`config.mk`:
```
export PLATFORM = asap7
export DESIGN_NAME = ib_route_ctrl
export DESIGN_NICKNAME = d
export VERILOG_FILES = /design/src/rtl/sw_pkg.sv /design/src/rtl/credit_cnt.sv /design/src/rtl/ib_route_ctrl.sv
export SDC_FILE = /design/constraint.sdc
export NUM_CORES = 1
export LEC_CHECK = 0
export BUFFER_PORTS_ARGS = -buffer_cell BUFx2_ASAP7_75t_R
export CORE_AREA = 1 1 5.9 8.1
export CORNER = WC
export CTS_CLUSTER_SIZE = 40
export DETAILED_ROUTE_END_ITERATION = 12
export DIE_AREA = 0 0 6.9 9.1
export PLACE_DENSITY = 0.92
export SKIP_CTS_REPAIR_TIMING = 1
export SLEW_MARGIN = 30
export SYNTH_ARGS = -nofsm -noshare
export SYNTH_HDL_FRONTEND = slang
export SYNTH_SLANG_ARGS = --single-unit
```
`constraint.sdc`:
```
# times in ps, capacitances in fF
create_clock -name clk -period 1010 [get_ports clk]
set_clock_uncertainty 20 [all_clocks]
set_input_delay 101 -clock clk [delete_from_list [all_inputs] [get_ports clk]]
set_output_delay 101 -clock clk [all_outputs]
set_load 2 [all_outputs]
```
`src/rtl/sw_pkg.sv`:
```
// -----------------------------------------------------------------------------
// sw_pkg
//   Shared definitions for the input-buffer route controller:
//     - flow_t  : flit flow-type encoding seen at the FIFO head
//     - state_t : route-controller FSM states
//     - NPORT_DEF / CDEPTH_DEF : default port count and downstream buffer depth
//     - is_body(): true for flits that belong inside a packet (DATA or TAIL)
// -----------------------------------------------------------------------------
package sw_pkg;

  localparam int NPORT_DEF  = 4;
  localparam int CDEPTH_DEF = 4;

  typedef enum logic [1:0] {
    EMPT = 2'b00,
    DATA = 2'b01,
    HEAD = 2'b10,
    TAIL = 2'b11
  } flow_t;

  typedef enum logic [1:0] {
    IDLE = 2'b00,
    REQ  = 2'b01,
    XFER = 2'b10
  } state_t;

  function automatic logic is_body(input flow_t f);
    return (f == DATA) || (f == TAIL);
  endfunction

endpackage

```
`src/rtl/credit_cnt.sv`:
```
// -----------------------------------------------------------------------------
// credit_cnt
//   One saturating up/down credit counter for a single downstream port.
//   Resets to CDEPTH (downstream buffer empty). An increment and a decrement in
//   the same cycle cancel. An increment while already at CDEPTH is dropped and
//   flagged on o_ovf.
// Ports:
//   clk, rst  : clock, asynchronous active-high reset
//   i_inc     : returned credit pulse
//   i_dec     : flit sent to this port
//   o_nz      : credit available (count > 0)
//   o_ovf     : credit returned while already full (combinational)
// -----------------------------------------------------------------------------
module credit_cnt #(
  parameter int CDEPTH = 4
) (
  input  logic clk,
  input  logic rst,
  input  logic i_inc,
  input  logic i_dec,
  output logic o_nz,
  output logic o_ovf
);

  localparam int W = $clog2(CDEPTH + 1);
  localparam logic [W-1:0] FULL = W'(CDEPTH);

  logic [W-1:0] r_cnt;
  logic         w_full;

  assign w_full = (r_cnt == FULL);
  assign o_nz   = (r_cnt != '0);
  assign o_ovf  = i_inc && !i_dec && w_full;

  // NOTE: sequential state uses non-blocking assignments so every flop samples
  // the pre-edge value of its inputs regardless of block evaluation order.
  always_ff @(posedge clk or posedge rst) begin
    if (rst) begin
      r_cnt <= FULL;
    end else if (i_inc && !i_dec) begin
      if (!w_full) r_cnt <= r_cnt + 1'b1;
    end else if (i_dec && !i_inc) begin
      if (r_cnt != '0) r_cnt <= r_cnt - 1'b1;
    end
  end

endmodule

```
`src/rtl/ib_route_ctrl.sv`:
```
// -----------------------------------------------------------------------------
// ib_route_ctrl
//   Input-buffer route controller. Watches the flit at the head of an input
//   FIFO, requests the output port computed for a HEAD flit, waits for the
//   arbiter grant and then streams the packet out until its TAIL flit.
//   Stray DATA/TAIL flits seen while idle are discarded and flagged.
//
// Configuration macro:
//   IB_CREDIT_EN - when defined, per-port credit counters gate the transfer;
//                  when undefined, credit is always available and cred_ret
//                  is ignored.
//
// Ports:
//   clk       : clock
//   rst       : asynchronous active-high reset
//   flowb     : flow type of the FIFO head flit (sw_pkg::flow_t)
//   empty     : FIFO empty flag
//   re        : FIFO read enable (one flit per cycle)
//   reqi      : one-hot route of the head flit (valid with HEAD)
//   req       : registered one-hot request to the output arbiter
//   ack       : level grant from the arbiter
//   cred_ret  : per-port credit return pulses
//   pkt_cnt   : completed packet count (wraps)
//   err       : sticky protocol-error flag
// -----------------------------------------------------------------------------
module ib_route_ctrl
  import sw_pkg::*;
#(
  parameter int NPORT  = NPORT_DEF,
  parameter int CDEPTH = CDEPTH_DEF,
  parameter int CNTW   = 16
) (
  input  logic             clk,
  input  logic             rst,
  input  logic [1:0]       flowb,
  input  logic             empty,
  output logic             re,
  input  logic [NPORT-1:0] reqi,
  output logic [NPORT-1:0] req,
  input  logic             ack,
  input  logic [NPORT-1:0] cred_ret,
  output logic [CNTW-1:0]  pkt_cnt,
  output logic             err
);

  state_t            r_state;
  state_t            w_state_nxt;
  logic [NPORT-1:0]  r_req;
  logic [CNTW-1:0]   r_pkt_cnt;
  logic              r_err;
  logic              r_first;     // next XFER read is the packet's HEAD

  flow_t             w_flow;
  logic              w_re;
  logic              w_discard;
  logic              w_start;
  logic              w_grant;
  logic              w_tail_rd;
  logic              w_head_err;
  logic              w_credit_ok;
  logic              w_cred_ovf;

  assign w_flow = flow_t'(flowb);

`ifdef IB_CREDIT_EN
  logic [NPORT-1:0] w_cred_nz;
  logic [NPORT-1:0] w_cred_ovf_v;

  for (genvar g = 0; g < NPORT; g++) begin : g_cred
    credit_cnt #(.CDEPTH(CDEPTH)) u_credit_cnt (
      .clk   (clk),
      .rst   (rst),
      .i_inc (cred_ret[g]),
      .i_dec (re && r_req[g]),
      .o_nz  (w_cred_nz[g]),
      .o_ovf (w_cred_ovf_v[g])
    );
  end

  // req is one-hot while transferring, so this selects the requested port.
  assign w_credit_ok = |(r_req & w_cred_nz);
  assign w_cred_ovf  = |w_cred_ovf_v;
`else
  logic w_unused_cfg;

  assign w_credit_ok  = 1'b1;
  assign w_cred_ovf   = 1'b0;
  assign w_unused_cfg = (^cred_ret) ^ (CDEPTH > 0);
`endif

  always_comb begin
    // NOTE: every signal driven here gets a default first, so no path through
    // the case statement can leave one unassigned and infer a latch.
    w_state_nxt = r_state;
    w_re        = 1'b0;
    w_discard   = 1'b0;
    w_start     = 1'b0;
    w_grant     = 1'b0;
    w_tail_rd   = 1'b0;
    w_head_err  = 1'b0;
    case (r_state)
      IDLE: begin
        if (!empty && is_body(w_flow)) begin
          // A body flit with no packet open is garbage: drop it.
          w_re      = 1'b1;
          w_discard = 1'b1;
        end else if (!empty && (w_flow == HEAD) && (|reqi)) begin
          w_start     = 1'b1;
          w_state_nxt = REQ;
        end
      end
      REQ: begin
        if (ack) begin
          w_grant     = 1'b1;
          w_state_nxt = XFER;
        end
      end
      XFER: begin
        w_re       = !empty && w_credit_ok;
        w_head_err = w_re && (w_flow == HEAD) && !r_first;
        if (w_re && (w_flow == TAIL)) begin
          w_tail_rd   = 1'b1;
          w_state_nxt = IDLE;
        end
      end
      default: w_state_nxt = IDLE;
    endcase
  end

  // Reset must silence the read strobe even though IDLE can discard.
  assign re      = w_re & ~rst;
  assign req     = r_req;
  assign pkt_cnt = r_pkt_cnt;
  assign err     = r_err;

  always_ff @(posedge clk or posedge rst) begin
    if (rst) begin
      r_state   <= IDLE;
      r_req     <= '0;
      r_pkt_cnt <= '0;
      r_err     <= 1'b0;
      r_first   <= 1'b0;
    end else begin
      r_state <= w_state_nxt;
      if (w_start)        r_req <= reqi;
      else if (w_tail_rd) r_req <= '0;
      if (w_tail_rd) r_pkt_cnt <= r_pkt_cnt + 1'b1;
      if (w_grant)   r_first <= 1'b1;
      else if (w_re) r_first <= 1'b0;
      if (w_discard || w_head_err || w_cred_ovf) r_err <= 1'b1;
    end
  end

endmodule

```
======== Word level (Yosys, flattened, before mapping) ========
Cells that the tools add are included.
storage, ports and cells
  word-level logic and storage cells ...... 51
  register bits ........................... 24
  input port bits ......................... 14
cells by class
  mux-type cells .......................... 20
  bitwise logic cells ..................... 2
  eq/ne operators ......................... 9
  reduce and logical (&&, ||, !) cells .... 14
  add/subtract/negate cells ............... 1
operators by type and width
  cell                                                                    number
  16-bit by 1-bit adder with 16-bit output (second input constant)        1
  1-bit two-way mux                                                       12
  2-bit two-way mux                                                       4
  4-bit two-way mux                                                       2
  2-bit inequality test (second input constant)                           4
  2-bit equality test (second input constant)                             3
  2-bit case mux with 3 select lines                                      1
  1-bit logical AND                                                       5
  2-bit by 1-bit equality test with 1-bit output (second input constant)  2
  4-bit AND reduction                                                     1
  2-bit nonzero test                                                      2
  4-bit OR reduction                                                      1
  1-bit logical NOT                                                       2
  2-bit logical NOT                                                       1
  1-bit logical OR                                                        2
  1-bit case mux with 2 select lines                                      1
  1-bit AND                                                               1
  1-bit NOT                                                               1

======== Depth between registers and ports, before layout ========
Gate-level depths: netlist of run 1.
  depth after elaboration ................. 7
  mapped depth ............................ 5
  mapped depth without buffers ............ 4

======== Least setup slack after synthesis of run 1 ========
Ideal clock, no wire load.
  path kind ............................... in2out
  from .................................... input rst
  to ...................................... output re
  arrival ................................. 327.2 ps
  buffers on the path ..................... 1
  cell stages on the path ................. 3
  path slack .............................. 561.8 ps
  path through ............................ INVx1 > OA211x2 > BUFx2
between the ends
  cells in the longest elaborated chain, start to end .. 2
ends and longest elaborated chain
  what                line                  RTL
  start: declaration  ib_route_ctrl.sv:34   input logic rst,
  1-bit NOT           ib_route_ctrl.sv:131  assign re = w_re & ~rst;
  1-bit AND           ib_route_ctrl.sv:131
  end: declaration    ib_route_ctrl.sv:37   output logic re,
Every way passes these cells.

======== Worst setup path in the final report of run 1 ========
  from .................................... register r_state[0]
  to ...................................... output re
between the ends
  cells in the longest elaborated chain, start to end .. 3
ends and longest elaborated chain
  what                                                      line                  RTL
  start: declaration                                        ib_route_ctrl.sv:46   state_t r_state;
  start signal: assignment                                  ib_route_ctrl.sv:144  r_state <= w_state_nxt;
  2-bit equality test or 2-bit logical NOT (tied branches)  ib_route_ctrl.sv:101  case (r_state)
  1-bit case mux with 2 select lines *                      ib_route_ctrl.sv:101
  1-bit AND *                                               ib_route_ctrl.sv:131
Mark *: on every way between the ends. The rest lies on a longest branch, timed or not.

==> metrics.yaml, run 1 <==
io_buffers: 31
num-fill-cells: 174
wl_m2_microns: 98
drv_slew: 0
cts.sinks: 24
setup_ws_ps: 539
wl_m4_microns: 33
ys_types: 24
avgSynthCellArea_sq_um: 0.150
clk_path_buf_depth: 2
num_vias: 1238
hpwl_microns: 257
holdWs_ps: 29.7
stdcell_count: 228
firstDrtPassIters: 3
netSwitchingPower_w: 0.0000227
min_path_type: "primary input to flip-flop"
finalHoldViolCount: 0
tns_ps: 0
worstPathRequired_ps: 889
ant_nets: 0
wl_microns: 313
num_rows: 26
dieWidth_microns: 6.90
initial_core_util_pct: 53.7
coreArea_sq_um: 34.1
dp_cells: 224
ys.flop_type: "DFFASRHQNx1"
grt_pass1_vias: 1240
timing_worst_setup_path_type: "flip-flop to output port"
synth-seq-cells: 24
rsz0062_at_grt: "false"
switching_share_pct: 38.2
min_period_over_period_pct: 46.6
cts_buffers: 3
endpoint_kind: "output port"
grt_max_degree: 26
power_density_nw_per_um2: 2570
cts_tree: "built"
asyncSetResetFlopFracSynth_pct: 100
synth_top_area_share_pct: 49.7
final_cell_mix: "35 x BUFx2, 27 x INVx1, 24 x DFFASRHQNx1, 24 x TIEHIx1, 9 x OR4x1"
area_growth_syn_to_layout_pct: 25.7
grt_pass1_wl_microns: 529
ir_drop_mv: 1.27
arrival_ps: 350
die_h_microns: 9.10
intPower_w: 0.0000364
ios: 36
grt.total_usage_pct: 6.48
layout-drive-gt1-share_pct: 29.0
layout_commonest_cell: "BUFx2"
worst-path-max-fanout: 6
max_freq_mhz: 2120
final_core_util_pct: 67.5
fin_crit_ps: 471
setup_viol: 0
max_cap_viol_count: 0
tightest_slew_ps: 166
p_leak_nw: 214
wl_m3_microns: 171
via_per_inst: 5.43
synth_area_sq_um: 18.3
ys_seq_area_share_pct: 49.7
antennaDiodeCount: 0
slew_headroom_pct: 48.2
globalplace.congestion: 0.530
htreeDepth: 1
drtIter0Drc: 14
clk_pin_slew_ps: 67
p_clk_share_pct: 16.1
status: "finished clean"
combPwrFrac_pct: 33.1
yosys_warnings: 1
die_area_sq_um: 62.8
clk_latency_ps: 74
pre_cts_slack_ps: 553
startpoint_type: "flip-flop"
fin_nets: 191
synth_area_leaders: "DFFASRHQNx1 50%, XNOR2x1 7.6%, INVx1 6.4%"
synthCells: 122
power.share.sequential_pct: 50.7
drc: 0
root_buffer: "BUFx2"
yosys.area.top_type: "DFFASRHQNx1"
wl_per_cell_microns: 1.37
grt-ovfl-total: 0
==> flip-flops by register name (all words and copies together), names as in the netlist <==
name,flops
err,1
pkt_cnt,16
r_first,1
r_state,2
req,4
==> Yosys cell counts, drive strengths merged (3+ instances only) <==
cell type   n
OR4         9
AND5        3
XNOR2      15
OAI21       4
AND2        3
OR3         5
NAND2       4
OR5         5
DFFASRHQN  24
BUF         5
AO21        5
INV        28
==> routing by layer <==
layer,global-route usage (%),share of wire (%)
M2,12.3,31
M3,14.5,55
M4,2.91,11
M5,1.73,3.2
M6,0,0
M7,0,0
==> layout make-up <==
class                   count  area (sq um)  area share (%)
clock buffers               3         0.219           0.950
clock inverters             1        0.0729           0.317
inverters                  28          1.24            5.38
multi-input cells          64          7.49            32.6
flip-flops and latches     24          9.10            39.5
well taps                  52          1.52            6.59
tie cells                  24          1.05            4.56
repair buffers             32          2.33            10.1
==> worst max-delay path, cell delays in order, from the launching register on <==
cell and delay, ps:
DFFASRHQNx1 129, AND2x2 53, OA211x2 57, BUFx2 36
==> kinds of logic after synthesis <==
family                 share of synthesized area, %
AND/OR/NAND/NOR                                19.3
buffers and inverters                          9.16
flip-flops                                     49.7
XOR/XNOR                                       13.8
AO/OA/AOI/OAI                                  7.80
other                                         0.239
==> path summary, 6_finish.rpt <==
check                                            start                 endpoint  slack (ps)  depth (start not counted)
worst min-delay path                           reqi[3]       req[3]$_DFFE_PP0P_          30                          3
min in group asynchronous                          rst   r_state[0]$_DFFE_PP0P_          57                          3
worst min register to register      req[3]$_DFFE_PP0P_       req[3]$_DFFE_PP0P_          61                          1
max in group asynchronous                          rst  pkt_cnt[14]$_DFFE_PP0P_         865                          3
worst max register to register  r_state[0]$_DFFE_PP0P_   pkt_cnt[4]$_DFFE_PP0P_         576                          4
worst max-delay path            r_state[0]$_DFFE_PP0P_                       re         539                          3
==> power by group through the flow <==
stage           Clock [W]  Sequential (W)  Combinational [W]
6_report       0.00000956       0.0000300          0.0000196
3_5_place_dp            0       0.0000306          0.0000197
4_1_cts        0.00000962       0.0000300          0.0000198
3_3_place_gp            0       0.0000304          0.0000194
5_1_grt         0.0000102       0.0000305          0.0000207
2_1_floorplan           0       0.0000288          0.0000154
==> through the flow <==
stage	area, sq um	power, W
after floorplan	19.3	0.0000442
after global placement	22.7	0.0000498
final	23.0	0.0000592
after global routing	23.0	0.0000614
after detailed placement	22.7	0.0000503
after CTS	23.0	0.0000594
Power figures use the tool's default switching activity.
==> inputs of run 2 (changes only) <==
--- a/config.mk
+++ b/config.mk
@@ -6,12 +6,12 @@
 export NUM_CORES = 1
 export LEC_CHECK = 0
 export BUFFER_PORTS_ARGS = -buffer_cell BUFx2_ASAP7_75t_R
-export CORE_AREA = 1 1 5.9 8.1
+export CORE_AREA = 1 1 6.1 8.3
 export CORNER = WC
 export CTS_CLUSTER_SIZE = 40
 export DETAILED_ROUTE_END_ITERATION = 12
-export DIE_AREA = 0 0 6.9 9.1
-export PLACE_DENSITY = 0.92
+export DIE_AREA = 0 0 7.1 9.3
+export PLACE_DENSITY = 0.87
 export SKIP_CTS_REPAIR_TIMING = 1
 export SLEW_MARGIN = 30
 export SYNTH_ARGS = -nofsm -noshare
==> constraint.sdc (replaced) <==
# times in ps, capacitances in fF
create_clock -name clk -period 460 [get_ports clk]
set_clock_uncertainty 20 [all_clocks]
set_input_delay 46 -clock clk [delete_from_list [all_inputs] [get_ports clk]]
set_output_delay 46 -clock clk [all_outputs]
set_load 2 [all_outputs]
==> metrics.yaml, run 2 (synthesis results as in run 1) <==
setup_ws_ps: 39.0  # -500 ps
finalHoldViolCount: 0  # unchanged
ant_nets: 0  # unchanged
worstPathRequired_ps: 394  # -495 ps
setup_viol: 0  # unchanged
hold_start: "reqi[0]"
startpoint_type: "flip-flop"
grt_max_degree: 25  # -3.8%
clk_path_buf_depth: 2  # unchanged
drc: 0  # unchanged
arrival_ps: 355  # +5 ps
wl_per_cell_microns: 1.46  # +6.7%
grt-ovfl-total: 0  # unchanged
max_freq_mhz: 2380
wl_m2_microns: 109  # +11%
clk_pin_slew_ps: 60  # -7 ps
critPathLaunch: "r_state[0]$_DFFE_PP0P_"
cts.sinks: 24  # unchanged
clk_latency_ps: 73  # about the same
via_per_inst: 5.55  # +2.2%
hpwl_microns: 261  # +1.8%
io_buffers: 31  # unchanged
timing_worst_setup_path_type: "flip-flop to output port"
rsz0062_at_grt: "false"
min_period_over_period_pct: 91.5
layout_commonest_cell: "BUFx2"
final_cell_mix: "46 x BUFx2, 27 x INVx1, 24 x DFFASRHQNx1, 24 x TIEHIx1, 9 x OR4x1"
ir_drop_mv: 2.98  # +130%
register_area_sq_um: 9.10  # unchanged
dieWidth_microns: 7.10  # +2.9%
max_cap_viol_count: 0  # unchanged
largest_reg_flops: 16  # unchanged
fin_nets: 202  # +5.8%
holdWs_ps: 3.03  # -26.6 ps
worst-path-max-fanout: 5  # -1
drtIter0Drc: 25  # +11
grt.total_usage_pct: 6.22  # -0.26 points
drv_slew: 0  # unchanged
multi_input_comb_area_sq_um: 7.49  # unchanged
crit_path_top_delay_cell: "DFFASRHQNx1"
status: "finished clean"
fin_crit_ps: 421
initial_core_util_pct: 51.9  # -1.7 points
layout-drive-gt1-share_pct: 33.2  # +4.2 points
wl_m3_microns: 196  # +15%
endpoint_kind: "output port"
coreArea_sq_um: 35.3  # +3.3%
power_density_nw_per_um2: 5740  # +120%
die_area_sq_um: 66.0  # +5.2%
htreeDepth: 1  # unchanged
slew_headroom_pct: 50.4  # +2.1 points
wl_microns: 350  # +12%
num-fill-cells: 183  # +5.2%
crit_top_cell: "BUFx2"
ios: 36  # unchanged
totalPowerFinal_w: 0.000137  # +130%
num_vias: 1326  # +7.1%
min_path_type: "primary input to flip-flop"
area_growth_syn_to_layout_pct: 30.7
wl_m4_microns: 30  # -9.1%
reg2reg_from: "r_state[1]$_DFFE_PP0P_"
grt_pass1_vias: 1265  # +2.0%
pre_cts_slack_ps: 48.8  # -504 ps
p_leak_nw: 227  # +6.1%
cts_buffers: 3  # unchanged
cpPeakStageDelay_ps: 106  # -22 ps
die_h_microns: 9.30  # +2.2%
globalplace.congestion: 0.521  # -1.8%
firstDrtPassIters: 2  # -1
num_rows: 26  # unchanged
tightest_slew_ps: 159  # -6.80 ps
antennaDiodeCount: 0  # unchanged
cts_tree: "built"
crit_chain: "BUFx2 -> AND2x2 -> OA211x2 -> BUFx2"
grt_pass1_wl_microns: 534  # +0.95%
tns_ps: 0  # unchanged
root_buffer: "BUFx2"
## run 2: final timing paths
kind	cells after the start	slack [ps]	end
setup reg to reg	3	42	pkt_cnt[4]$_DFFE_PP0P_
hold / removal	4	3	req[0]$_DFFE_PP0P_
max in group asynchronous	3	360	r_state[0]$_DFFE_PP0P_
setup / recovery	4	39	re
min in group asynchronous	3	18	pkt_cnt[13]$_DFFE_PP0P_
hold reg to reg	1	63	req[1]$_DFFE_PP0P_
## run 2: per-layer routing
metal  global-route usage (%)  share of wire [%]  up-vias
M1                          -                  -      496
M2                       11.6                 31      722
M3                       13.5                 56       91
M4                       2.47                8.6       17
M5                       2.57                4.0        0
M6                          0                  0        0
M7                          0                  0        -
## run 2: worst max-delay path: cells and delay by family (launching register included)
kind | cells | cell delay, ps
flops | 1 | 106
buf+inv | 2 | 81
compound gates | 1 | 57
simple gates | 1 | 39
## run 2: where the power goes
group / switching [W] / total, W / internal, W / leakage, nW
Clock: 0.0000142 / 0.0000252 / 0.0000110 / 6.13
Sequential: 0.0000126 / 0.0000660 / 0.0000533 / 54.8
Combinational: 0.0000239 / 0.0000461 / 0.0000220 / 166
Total: 0.0000508 / 0.000137 / 0.0000863 / 227
## run 2: layout make-up
class	count	area share, %
clock buffer	4	1.65
inverter	28	5.18
multi-input combinational	64	31.3
sequential	24	38.0
tap	52	6.34
tie	24	4.39
timing repair buffer	43	13.1
## run 2: metrics by stage
step / instance area, sq um / util [%] / cells
floorplan: 19.3 / - / 145
global placement: 22.8 / 64.7 / 225
detailed placement: 22.8 / 64.7 / 225
CTS: 23.2 / 65.8 / 229
global route: 23.9 / 67.9 / 239
finish: 23.9 / 67.9 / 239
==> inputs of run 3 (changes only) <==
--- a/config.mk
+++ b/config.mk
@@ -5,12 +5,13 @@
 export SDC_FILE = /design/constraint.sdc
 export NUM_CORES = 1
 export LEC_CHECK = 0
-export BUFFER_PORTS_ARGS = -buffer_cell BUFx2_ASAP7_75t_R
+export BUFFER_PORTS_ARGS = -buffer_cell BUFx4_ASAP7_75t_R
 export CORE_AREA = 1 1 6.1 8.3
 export CORNER = WC
 export CTS_CLUSTER_SIZE = 40
 export DETAILED_ROUTE_END_ITERATION = 12
 export DIE_AREA = 0 0 7.1 9.3
+export MAX_ROUTING_LAYER = M5
 export PLACE_DENSITY = 0.87
 export SKIP_CTS_REPAIR_TIMING = 1
 export SLEW_MARGIN = 30
==> metrics.yaml, run 3 (synthesis results as in run 1) <==
drc: 0  # unchanged
grt.total_usage_pct: 8.44  # +2.2 points
startpoint_type: "flip-flop"
largest_reg_flops: 16  # unchanged
firstDrtPassIters: 2  # unchanged
placed_area_sq_um: 23.7  # +4.0%
tightest_slew_ps: 161  # +2.45 ps
setup_viol: 0  # unchanged
ios: 36  # unchanged
die_h_microns: 9.30  # unchanged
cpPeakStageDelay_ps: 106  # about the same
num_vias: 1316  # -0.75%
endpoint_kind: "output port"
crit_family: "flip-flops"
status: "finished clean"
num-fill-cells: 185  # +1.1%
slew_headroom_pct: 49.6  # -0.77 points
crit_path_top_delay_cell: "DFFASRHQNx1"
drv_slew: 0  # unchanged
worst-path-max-fanout: 5  # unchanged
cts_buffers: 3  # unchanged
grt_pass1_wl_microns: 551  # +3.2%
dr.max_layer_used: "M5"
wl_m3_microns: 187  # -4.6%
htreeDepth: 1  # unchanged
hpwl_microns: 275  # +5.1%
clk_path_buf_depth: 2  # unchanged
num_rows: 26  # unchanged
layout-drive-gt1-share_pct: 31.3  # -1.8 points
final_area_sq_um: 24.4  # +1.8%
via_per_inst: 5.62  # +1.4%
final_cell_mix: "31 x BUFx4, 27 x INVx1, 24 x DFFASRHQNx1, 24 x TIEHIx1, 11 x BUFx2"
ir_drop_mv: 2.55  # -15%
wl_m2_microns: 107  # -1.8%
holdWs_ps: 14.2  # +11.1 ps
arrival_ps: 362  # +7 ps
ant_nets: 0  # unchanged
root_buffer: "BUFx2"
dieWidth_microns: 7.10  # unchanged
min_period_over_period_pct: 93.0  # +1.4 points
grt-ovfl-total: 0  # unchanged
clk_latency_ps: 72  # about the same
crit_chain: "BUFx2 -> AND2x2 -> OA211x2 -> BUFx4"
initial_core_util_pct: 51.9  # unchanged
max_cap_viol_count: 0  # unchanged
p_leak_nw: 252  # +11%
tns_ps: 0  # unchanged
area_growth_syn_to_layout_pct: 33.0
antennaDiodeCount: 0  # unchanged
crit_buf_inv: 2  # unchanged
globalplace.congestion: 0.567  # +8.9%
rsz0062_at_grt: "false"
wl_m4_microns: 28  # -6.7%
dp_cells: 225  # unchanged
fin_nets: 198  # -2.0%
die_area_sq_um: 66.0  # unchanged
timing_worst_setup_path_type: "flip-flop to output port"
io_buffers: 31  # unchanged
drtIter0Drc: 35  # +40%
finalHoldViolCount: 0  # unchanged
max_freq_mhz: 2340  # -1.6%
worstPathRequired_ps: 394  # about the same
wl_per_cell_microns: 1.44  # -1.9%
grt_max_degree: 25  # unchanged
wl_microns: 336  # -4.0%
grt_pass1_vias: 1272  # +0.55%
stdcell_count: 234  # -2.1%
min_path_type: "primary input to flip-flop"
power_density_nw_per_um2: 5540  # -3.5%
fin_crit_ps: 428  # +6.65 ps
cts_tree: "built"
coreArea_sq_um: 35.3  # unchanged
cts.sinks: 24  # unchanged
clk_pin_slew_ps: 59  # about the same
layout_commonest_cell: "BUFx4"
==> run 3: cell count changes in the layout (fill, tap and decap cells not counted) <==
cell   before  now
BUFx8       1    0
BUFx4       0   31
BUFx2      46   11
==> run 3: per-layer routing <==
metal | vias up | track usage [%]
M6 | 0 | -
M3 | 95 | 14.2
M5 | 0 | 2.57
M7 | - | -
M2 | 715 | 12.5
M4 | 19 | 2.15
M1 | 487 | -
==> run 3: worst paths after layout <==
path,from,endpoint,slack (ps),cells past startpoint
min,reqi[1],req[1]$_DFFE_PP0P_,14,4
max in group asynchronous,rst,pkt_cnt[8]$_DFFE_PP0P_,344,3
max reg2reg,r_state[1]$_DFFE_PP0P_,pkt_cnt[4]$_DFFE_PP0P_,39,3
min reg2reg,req[2]$_DFFE_PP0P_,req[2]$_DFFE_PP0P_,63,1
min in group asynchronous,rst,req[1]$_DFFE_PP0P_,28,3
max,r_state[0]$_DFFE_PP0P_,re,32,4
==> run 3: worst reg2reg max path, delay by kind of cell, from the launching register on <==
family        cells  stage delay [ps]
xor+xnor          1               47
flops             1              129
simple gates      2              200
==> run 3: metrics by stage <==
step	util [%]	setup slack, ps	total power [W]
floorplan	-	68.0	0.0000968
detailed placement	67.2	46.8	0.000117
CTS	67.9	33.8	0.000134
finish	69.1	32.3	0.000135
global route	69.1	21.7	0.000139
global placement	67.2	55.4	0.000116
==> run 3: power breakdown <==
part	leakage [nW]	internal, W	switching, W	total (W)
clock network	2.83	0.00000530	0.0000135	0.0000188
registers	54.8	0.0000533	0.0000123	0.0000656
logic	195	0.0000271	0.0000232	0.0000505
total	252	0.0000857	0.0000489	0.000135
==> run 3: cell type report <==
class	instances	area, sq um	share of cell area (%)
clock buffer	3	0.219	0.898
inverter	28	1.24	5.09
multi-input combinational	64	7.49	30.8
sequential	24	9.10	37.3
tap	52	1.52	6.22
tie	24	1.05	4.31
timing repair buffer	39	3.75	15.4
